## config.mk

```make
export PLATFORM = ihp-sg13g2
export DESIGN_NAME = control_unit
export DESIGN_NICKNAME = d
export VERILOG_FILES = /design/src/rtl/control_unit.sv
export SDC_FILE = /design/constraint.sdc
export NUM_CORES = 1
export LEC_CHECK = 0
export ABC_AREA = 1
export BUFFER_PORTS_ARGS = -buffer_cell sg13g2_buf_2
export CAP_MARGIN = 20
export CORE_AREA = 24 24 87 90
export CTS_CLUSTER_DIAMETER = 40
export DETAILED_ROUTE_END_ITERATION = 16
export DIE_AREA = 0 0 111 114
export GPL_ROUTABILITY_DRIVEN = 0
export SLEW_MARGIN = 0
export SYNTH_ARGS = -nofsm -noshare
export SYNTH_HDL_FRONTEND = slang
export SYNTH_SLANG_ARGS = --single-unit
```

## constraint.sdc

```tcl
create_clock -name clk -period 0.8 [get_ports clk]
set_input_delay 0.12 -clock clk [delete_from_list [all_inputs] [get_ports clk]]
set_output_delay 0.12 -clock clk [all_outputs]
set_load 0.05 [all_outputs]
```

## src/rtl/control_unit.sv

```systemverilog
// -----------------------------------------------------------------------------
// control_unit
//   Main instruction decoder for the single-issue MIPS-subset datapath.
//   Decodes opcode/funct into datapath control strobes and a 3-bit ALU
//   operation. The control word is registered, so it appears one clock after
//   the instruction fields are presented. There is no combinational path from
//   the inputs to the outputs.
//
// Ports
//   clk         in   1  system clock, rising-edge active
//   rst         in   1  synchronous, active-high reset (clears the control word)
//   opcode      in   6  instruction bits [31:26]
//   funct       in   6  instruction bits [5:0], used only for R-type
//   ALUSrc      out  1  ALU operand B = sign-extended immediate (else rt)
//   RegDst      out  1  write register = rd (else rt)
//   MemWrite    out  1  data-memory write strobe
//   MemRead     out  1  data-memory read strobe
//   Beq         out  1  branch-if-equal request
//   Bne         out  1  branch-if-not-equal request
//   Jump        out  1  unconditional jump request
//   MemToReg    out  1  register write data from memory (else from ALU)
//   RegWrite    out  1  register-file write enable
//   ALUControl  out  3  000 AND, 001 OR, 010 ADD, 110 SUB, 111 SLT
// -----------------------------------------------------------------------------
module control_unit (
  input  logic       clk,
  input  logic       rst,
  input  logic [5:0] opcode,
  input  logic [5:0] funct,
  output logic       ALUSrc,
  output logic       RegDst,
  output logic       MemWrite,
  output logic       MemRead,
  output logic       Beq,
  output logic       Bne,
  output logic       Jump,
  output logic       MemToReg,
  output logic       RegWrite,
  output logic [2:0] ALUControl
);

  // Opcodes
  localparam logic [5:0] OP_RTYPE = 6'b000000;
  localparam logic [5:0] OP_LW    = 6'b100011;
  localparam logic [5:0] OP_SW    = 6'b101011;
  localparam logic [5:0] OP_BEQ   = 6'b000100;
  localparam logic [5:0] OP_BNE   = 6'b000101;
  localparam logic [5:0] OP_J     = 6'b000010;

  // R-type function codes
  localparam logic [5:0] FN_ADD = 6'b100000;
  localparam logic [5:0] FN_SUB = 6'b100010;
  localparam logic [5:0] FN_AND = 6'b100100;
  localparam logic [5:0] FN_OR  = 6'b100101;
  localparam logic [5:0] FN_SLT = 6'b101010;

  // ALU operations
  localparam logic [2:0] ALU_AND = 3'b000;
  localparam logic [2:0] ALU_OR  = 3'b001;
  localparam logic [2:0] ALU_ADD = 3'b010;
  localparam logic [2:0] ALU_SUB = 3'b110;
  localparam logic [2:0] ALU_SLT = 3'b111;

  typedef struct packed {
    logic       alu_src;
    logic       reg_dst;
    logic       mem_write;
    logic       mem_read;
    logic       beq;
    logic       bne;
    logic       jump;
    logic       mem_to_reg;
    logic       reg_write;
    logic [2:0] alu_ctrl;
  } ctrl_t;

  ctrl_t dec;
  ctrl_t ctrl_q;

  // Combinational decode. Anything not recognised falls through as a NOP
  // (all zeros), which guarantees no write and no control transfer.
  always_comb begin
    // NOTE: default the whole word first so every path assigns every bit;
    // otherwise unlisted cases would infer latches.
    dec = '0;
    unique case (opcode)
      OP_RTYPE: begin
        dec.reg_dst   = 1'b1;
        dec.reg_write = 1'b1;
        unique case (funct)
          FN_ADD:  dec.alu_ctrl = ALU_ADD;
          FN_SUB:  dec.alu_ctrl = ALU_SUB;
          FN_AND:  dec.alu_ctrl = ALU_AND;
          FN_OR:   dec.alu_ctrl = ALU_OR;
          FN_SLT:  dec.alu_ctrl = ALU_SLT;
          default: dec          = '0;  // unsupported funct -> NOP
        endcase
      end
      OP_LW: begin
        dec.alu_src    = 1'b1;
        dec.mem_read   = 1'b1;
        dec.mem_to_reg = 1'b1;
        dec.reg_write  = 1'b1;
        dec.alu_ctrl   = ALU_ADD;
      end
      OP_SW: begin
        dec.alu_src   = 1'b1;
        dec.mem_write = 1'b1;
        dec.alu_ctrl  = ALU_ADD;
      end
      OP_BEQ: begin
        dec.beq      = 1'b1;
        dec.alu_ctrl = ALU_SUB;
      end
      OP_BNE: begin
        dec.bne      = 1'b1;
        dec.alu_ctrl = ALU_SUB;
      end
      OP_J: begin
        dec.jump     = 1'b1;
        dec.alu_ctrl = ALU_AND;
      end
      default: dec = '0;
    endcase
  end

  // Registered control word; reset takes priority over the decode.
  always_ff @(posedge clk) begin
    // NOTE: sequential state uses non-blocking assignment so every register
    // samples pre-edge values regardless of statement order.
    if (rst) ctrl_q <= '0;
    else     ctrl_q <= dec;
  end

  assign ALUSrc     = ctrl_q.alu_src;
  assign RegDst     = ctrl_q.reg_dst;
  assign MemWrite   = ctrl_q.mem_write;
  assign MemRead    = ctrl_q.mem_read;
  assign Beq        = ctrl_q.beq;
  assign Bne        = ctrl_q.bne;
  assign Jump       = ctrl_q.jump;
  assign MemToReg   = ctrl_q.mem_to_reg;
  assign RegWrite   = ctrl_q.reg_write;
  assign ALUControl = ctrl_q.alu_ctrl;

endmodule

```

# ---- Yosys cells after proc, flatten, opt, wreduce, memory -nomap -nowiden
# Index checks and enable logic that the tools add are counted.
dict set report classes {
  n_bitwise 1
  n_eq_ne 10
  muxes 10
  reduce_logical 5
}
# op n
set ops {}
lappend ops {{$eq A6 B6 Y1 const B} 7}
lappend ops {{$eq A6 B3 Y1 const B} 2}
lappend ops {{$pmux W1 S2} 6}
lappend ops {{$pmux W3 S4} 1}
lappend ops {{$pmux W3 S3} 1}
lappend ops {{$mux W8} 1}
lappend ops {{$eq A6 B2 Y1 const B} 1}
lappend ops {{$logic_not A6 Y1} 1}
lappend ops {{$reduce_or A2 Y1} 3}
lappend ops {{$reduce_or A5 Y1} 1}
lappend ops {{$pmux W2 S2} 1}
lappend ops {{$not A1 Y1} 1}
dict set report totals {
  regBits 12
  wordCells 36
  inputBits 14
  out_inout_bits 12
}

# ---- Logic depth before layout (Yosys ltp)
# Gate-level depths: netlist of run 1.
dict set report depth {
  depth_word 4
  mapped_depth 6
  depth_no_buf 6
}

# ---- Worst setup path before layout of run 1
# Ideal clock, no wire load.
dict set report synth_timing {
  kind {input -> register}
  from {in opcode[1]}
  to {reg ctrl_q (netlist bit ALUControl[2])}
  setup_slack_ps 158
  stages 4
  arrival_time_ps 522
  cell_sequence {nor3_2 nand2_2 o21ai_1 nor2b_2}
}
dict set report synth_via {
  elab_chain_cells 3
  word_cells_on_any_way 8
  cone_classes {eq/ne: 4; mux: 1; reduce/logical: 3}
}
# item line
set synth_lines {}
lappend synth_lines {{start: declaration} 28} ;# input logic [5:0] opcode,
lappend synth_lines {{$eq A6 B6 Y1 or $eq A6 B3 Y1 (tied branches)} 86} ;# unique case (opcode)
lappend synth_lines {{$reduce_or A2 Y1 (no line)} --}
lappend synth_lines {{$pmux W3 S3 (*)} 86}
lappend synth_lines {{end signal: assignment} 131} ;# if (rst) ctrl_q <= '0;
lappend synth_lines {{end signal: assignment} 132} ;# else ctrl_q <= dec;
lappend synth_lines {{end: declaration} 78} ;# ctrl_t ctrl_q;
# Mark *: on every way between the ends. The rest lies on a longest branch, timed or not.
# A chain may end at the register's enable or synchronous reset.

# ---- Worst setup path in the final report of run 1
dict set report layout_timing {
  from {in opcode[3]}
  to {reg ctrl_q (netlist bit ALUControl[2])}
}
# The elaborated chain is that of the path after synthesis.

==> results of run 1 <==
worst paths after layout:
path	from	to	slack, ns	cells past startpoint
max	opcode[3]	ALUControl[2]$_SDFF_PP0_	0.18	5
min	opcode[0]	Beq$_SDFF_PP0_	0.1	2
worst max-delay path, stage by stage:
cell and delay, ns:
buf_2 0.08, nor3_2 0.12, nand2_2 0.11, o21ai_1 0.11
nor2b_2 0.12
synth_stat cells, drive strengths merged:
cell | number | share of area, %
dfrbpq | 12 | 58
nor2 | 12 | 9.4
inv | 11 | 5.9
nand2 | 8 | 6.1
nand3 | 5 | 4.5
nor3 | 5 | 5.9
a21oi | 3 | 3.2
nor2b | 2 | 2.2
and2 | 1 | 0.90
nand2b | 1 | 0.90
o21ai | 1 | 0.90
or2 | 1 | 0.90
tiehi | 1 | 0.72
flip-flops by register name (all words and copies together) (netlist names):
name	flops
RegWrite	1
Jump	1
RegDst	1
Bne	1
ALUControl	3
MemToReg	1
Beq	1
MemWrite	1
ALUSrc	1
MemRead	1
where the power goes:
part	total, W	internal, W	switching [W]
logic	0.0000704	0.0000281	0.0000423
registers	0.000810	0.000810	0.000000480
clock network	0.000178	0.0000747	0.000103
total	0.00106	0.000913	0.000146
layer usage:
| layer | part of all wire [%] | vias to the layer above | global-route usage (%) |
|---|---|---|---|
| Metal1 | - | 269 | - |
| Metal4 | 0 | 0 | 0 |
| Metal5 | 0 | - | 0 |
| Metal2 | 55 | 193 | 6.286 |
| Metal3 | 45 | 0 | 3.865 |
logic make-up after synthesis:
family	Yosys count	synth area share, %
buffers and inverters	11	5.946
AOI/OAI and AO/OA	4	4.144
and+or+nand+nor	35	30.81
other	1	0.7207
DFF	12	58.38
per-stage QoR:
step	power, W	utilization, %	hold slack [ns]	cells
floorplan	0.0008571	-	0.1727	74
global placement	0.0008926	34.54	0.2654	99
detailed placement	0.0008946	34.54	0.2672	99
CTS	0.001066	35.26	0.09003	102
global route	0.001097	35.26	0.07996	102
finish	0.001059	35.26	0.09558	102
final cells by class:
type	count	area share, %
repair buffers	25	16.91
clock buffers	3	2.030
flip-flops and latches	12	43.84
tie cells	12	6.495
multi-input cells	39	26.25
inverters	11	4.465
==> summary.md, run 1 <==
| Metric | Value |
|---|---|
| Max-Cap Viols | 0 |
| Clock transition at path regs | 0.06 ns |
| Die Wd | about 110 um |
| Critical path data required time | between 0.8 and 0.9 ns |
| N_diodes | 0 |
| IO Port Bufs | 25 |
| CP Class | in2reg |
| Routed WL | between 1500 and 2000 um |
| Seq/Total Area, Yosys | a little under 60% |
| CTS Sinks | 12 |
| Routed Metal3 length | just under 900 um |
| Crit share post-route | between 70% and 80% |
| CTS tree | built |
| Synthesized netlist cell count | 63 |
| Global-route wire length before repair | around 3200 um |
| Sum Neg Setup Slack | 0 ns |
| Worst Hold Class | in2reg |
| # resized after CTS | 0 |
| Post-DRT Antenna Nets | 0 |
| Register area | ~590 um2 |
| Setup Buffers After CTS | 0 |
| CP Max Fanout | 6 |
| Crit. End Element | flop |
| Initial antenna violation count | 0 |
| DR iter-0 viols | 23 |
| Num ports | 26 |
| Worst Tran Pin Value | 0.1248 ns |
| CTS Buffer Depth | 2 |
| Period minus WS final | around 0.62 ns |
| Peak VDD IR | roughly 0.0034 V |
| Root Driver | buf_2 |
| Via/cell ratio | ~4.5 |
| Largest net degree at the start of global routing | 7 |
| Multi-input gate area | about 350 um2 |
| Layout area overhead | 33.15% |
| Core Area | approximately 3800 um2 |
| Initial Util | between 20% and 30% |
| PwrDens | just under 800 nW/um2 |
| Row count | 16 |
| Metal4 wire len | 0 um |
| Status | complete, no violations |
| Dpl ws | between 0.02 and 0.025 ns |
| Synthesis-stage register bit count | 12 |
| Worst setup margin | about 0.18 ns |
| Layout cell share with drive strength beyond 1 | 34.31% |
| H-tree depth | 1 |
| Max Freq | approximately 1600 MHz |
| Final Max Tran Viols | 0 |
| Commonest non-fill, non-tap cell in the layout | buf_2 |
| Vias in the first global route | between 500 and 600 |
| Synthesized area per cell | around 16 um2 |
| DP HPWL | between 1500 and 2000 um |
| Metal2 Wirelength | approximately 1100 um |
| Fillers | ~260 |
| Chip Height | about 110 um |
| Hold buffers post-CTS | 0 |
| Routed length per instance | 19.43 um |
| Vias | roughly 460 |
| CTS buffer count | 3 |
| Pins over their fanout limit | 0 |
| Synth warn | 1 |
| Worst slew margin | 95.02% |
| Post-DP Area | around 1300 um2 |
| DRT Pass-1 Iters | 4 |
| Final Net Count | roughly 120 |
| GR Util All Layers | 2.457% |
| Startpoint types | input port |
| Number of setup violations in the final report | 0 |
| DRC errors left | 0 |
| Synth Cell Area | a little over 1000 um2 |
| Commonest cells after routing, fill and taps aside | buf_2 (28), dfrbpq_1 (12), tiehi (12) |
| Tap cell count | 0 |
| Crit path arrival time | about 0.66 ns |
| Hold Fails Final Rpt | 0 |
| Unrepaired setup endpoints after global routing | false |
| GRT overflow | 0 |
| Post-route cell area | approximately 1300 um2 |
| Leakage | 158.8 nW |
| Die ar. | around 13000 um2 |
| Synth cell types | 18 |
No activity file was read; power rests on OpenSTA's default activity.
==> inputs of run 2 (changes only) <==
--- a/config.mk
+++ b/config.mk
@@ -5,7 +5,7 @@
 export SDC_FILE = /design/constraint.sdc
 export NUM_CORES = 1
 export LEC_CHECK = 0
-export ABC_AREA = 1
+export ABC_AREA = 0
 export BUFFER_PORTS_ARGS = -buffer_cell sg13g2_buf_2
 export CAP_MARGIN = 20
 export CORE_AREA = 24 24 87 90
==> run 2 against run 1 <==
Maximum frequency rose by 0.78%. Global-route usage fell by 0.16 points. Utilization fell by 0.81 points. First-iteration DRC count fell by 61%. Synthesized cell count fell by 25%. Count of clock-buffer cells in the layout did not move. Non-clock buffer count rose by 6. Largest cell class unchanged.
==> summary.md, run 2 <==
| Metric | Value |
|---|---|
| Worst Hold Class | in2reg |
| Crit-path slowest cell | dfrbpq_1 |
| Worst Tran Pin Value | 0.1607 ns (+0.03583 ns) |
| Tap cell count | 0 (unchanged) |
| Number of setup violations in the final report | 0 (unchanged) |
| Period minus WS final | 0.6111 ns (-0.004748 ns) |
| Chip Height | 114 um (unchanged) |
| Hold Fails Final Rpt | 0 (unchanged) |
| CP Max Fanout | 1 (-5) |
| DRT Pass-1 Iters | 2 (-2) |
| Dpl ws | 0.02401 ns (+0.002852 ns) |
| Part of the power in the clock network | 17.2% (+0.4 points) |
| Root Driver | buf_2 |
| Crit path arrival time | 0.49 ns (-0.17 ns) |
| Top delay family on crit path | flip-flops |
| Initial antenna violation count | 0 (unchanged) |
| DR iter-0 viols | 9 (-61%) |
| CTS buffer count | 3 (unchanged) |
| Die Wd | 111 um (unchanged) |
| Seq/Total Area, Yosys | 63.04% (+4.7 points) |
| CP peak stage delay | 0.19 ns (+0.07 ns) |
| Core Area | 3803 um2 (unchanged) |
| Status | complete, no violations |
| Critical path cell sequence | buf_2 |
| Sw Share | 14.33% (+0.53 points) |
| Hold buffers post-CTS | 0 (unchanged) |
| Final Net Count | 108 (-8.5%) |
| Clock transition at path regs | 0.06 ns (about the same) |
| Switch Pwr | 0.0001536 W (+5.1%) |
| CTS tree | built |
| CTS Buffer Depth | 2 (unchanged) |
| Startpoint types | flop |
| Initial Util | 24.52% (-2.0 points) |
| Synth warn | 1 (unchanged) |
| N_diodes | 0 (unchanged) |
| Critical path data required time | 0.68 ns (-0.16 ns) |
| Sum Neg Setup Slack | 0 ns (unchanged) |
| WP buf/inv | 1 (unchanged) |
| CP Class | reg2out |
| Layout area overhead | 40.47% |
| Vias in the first global route | 473 (-7.8%) |
| Combinational fraction of design power | 7.2% (+0.5 points) |
| Synth Cell Area | 932.6 um2 (-7.4%) |
| Post-route cell area | 1310 um2 (-2.3%) |
| PwrDens | 818.4 nW/um2 (+3.6%) |
| Crit. End Element | primary output |
| Setup Buffers After CTS | 0 (unchanged) |
| Largest net degree at the start of global routing | 7 (unchanged) |
| Worst slew margin | 93.59% (-1.4 points) |
| GRT overflow | 0 (unchanged) |
| Global-route wire length before repair | 2959 um (-7.4%) |
| Synthesized netlist cell count | 47 (-25%) |
| Commonest cells after routing, fill and taps aside | buf_2 (28), dfrbpq_1 (12), tiehi (12) |
| DRC errors left | 0 (unchanged) |
| Max Freq | 1636 MHz (+0.78%) |
| Die ar. | 12650 um2 (unchanged) |
| Top cells by count, synth | dfrbpq_1 (12), and2_1 (4), nand2_1 (4), nor2_1 (4), a21oi_1 (3) |
| Max-Cap Viols | 0 (unchanged) |
| Synth cell types | 22 (+4) |
| CTS Sinks | 12 (unchanged) |
| Leakage | 158.3 nW (-0.35%) |
| Pins over their fanout limit | 0 (unchanged) |
| Most frequent cell after synthesis | dfrbpq_1 |
| Top cell type by total area after synthesis | dfrbpq_1 |
| H-tree depth | 1 (unchanged) |
| Final Max Tran Viols | 0 (unchanged) |
| Peak VDD IR | 0.003154 V (-8.2%) |
| Largest register FFs | 3 (unchanged) |
| Sequential share of power | 75.5% (-1.0 points) |
| Share of the synthesized area in the top cell type | 63.04% (+4.7 points) |
| Unrepaired setup endpoints after global routing | false |
| DP HPWL | 1755 um (-1.1%) |
| Commonest non-fill, non-tap cell in the layout | buf_2 |
| Num ports | 26 (unchanged) |
| Row count | 16 (unchanged) |
| Routed length per instance | 21.18 um (+9.0%) |
| Post-DRT Antenna Nets | 0 (unchanged) |
| Crit. Startpoint | RegDst$_SDFF_PP0_ |
| # resized after CTS | 0 (unchanged) |
| Via/cell ratio | 4.630 (+2.2%) |
| Prevailing post-synth register cell | dfrbpq_1 |
| Post-DP Area | 1283 um2 (-2.3%) |
| WHS | 0.09407 ns (-0.001516 ns) |
| Worst setup margin | 0.1889 ns (+0.004748 ns) |
| Layout cell share with drive strength beyond 1 | 36.96% (+2.6 points) |
| Synthesis-stage register bit count | 12 (unchanged) |
| IO Port Bufs | 25 (unchanged) |
| Crit share post-route | 76.39% (-0.59 points) |
| GR Util All Layers | 2.293% (-0.16 points) |
| Min-delay src | opcode[5] |
| Vias | 426 (-7.8%) |
| Area contributors post-synth | dfrbpq_1 (63%), and2_1 (3.9%), nand2_1 (3.1%), nor2_1 (3.1%), a21oi_1 (2.9%) |
| Synthesized area per cell | 19.84 um2 (+24%) |
| Routed WL | 1949 um (-1.7%) |
| Internal power | 0.0009183 W (+0.62%) |
[run 2: power by group through the flow]
stage	Sequential [W]	Combinational (W)	Clock, W
floorplan	0.000832	0.0000267	0
global route	0.000807	0.0000865	0.000219
detailed placement	0.000825	0.0000772	0
CTS	0.000809	0.0000775	0.000194
finish	0.000810	0.0000777	0.000184
global placement	0.000825	0.0000766	0
[run 2: cell type report]
cell class | count | area, um2
fill | 263 | 2493
multi-input combinational | 32 | 324.8
tie | 12 | 87.09
sequential | 12 | 587.9
timing repair buffer | 31 | 270.3
clock buffer | 3 | 27.22
inverter | 2 | 12.70
[run 2: stage by stage]
stage	total power, W	instances	utilization, %
floorplan	0.0008583	58	-
global placement	0.0009017	89	33.73
detailed placement	0.0009023	89	33.73
CTS	0.001080	92	34.45
global route	0.001112	92	34.45
finish	0.001072	92	34.45
[run 2: cells by family after synthesis]
| kind of cell | Yosys count | synth area share [%] |
|---|---|---|
| compound gates | 6 | 6.416 |
| buf+inv | 2 | 1.362 |
| flops | 12 | 63.04 |
| other cells | 1 | 0.7782 |
| simple gates | 26 | 28.41 |
[run 2: final timing paths]
check / cells past startpoint / to / slack, ns
setup / recovery: 1 / RegDst / 0.19
hold / removal: 2 / Jump$_SDFF_PP0_ / 0.09
[run 2: routing by layer]
metal,wire [um],vias up,GRT usage (%)
Metal1,-,247,-
Metal2,867,177,4.821
Metal3,1064,2,4.376
Metal4,17,0,0
Metal5,0,-,0
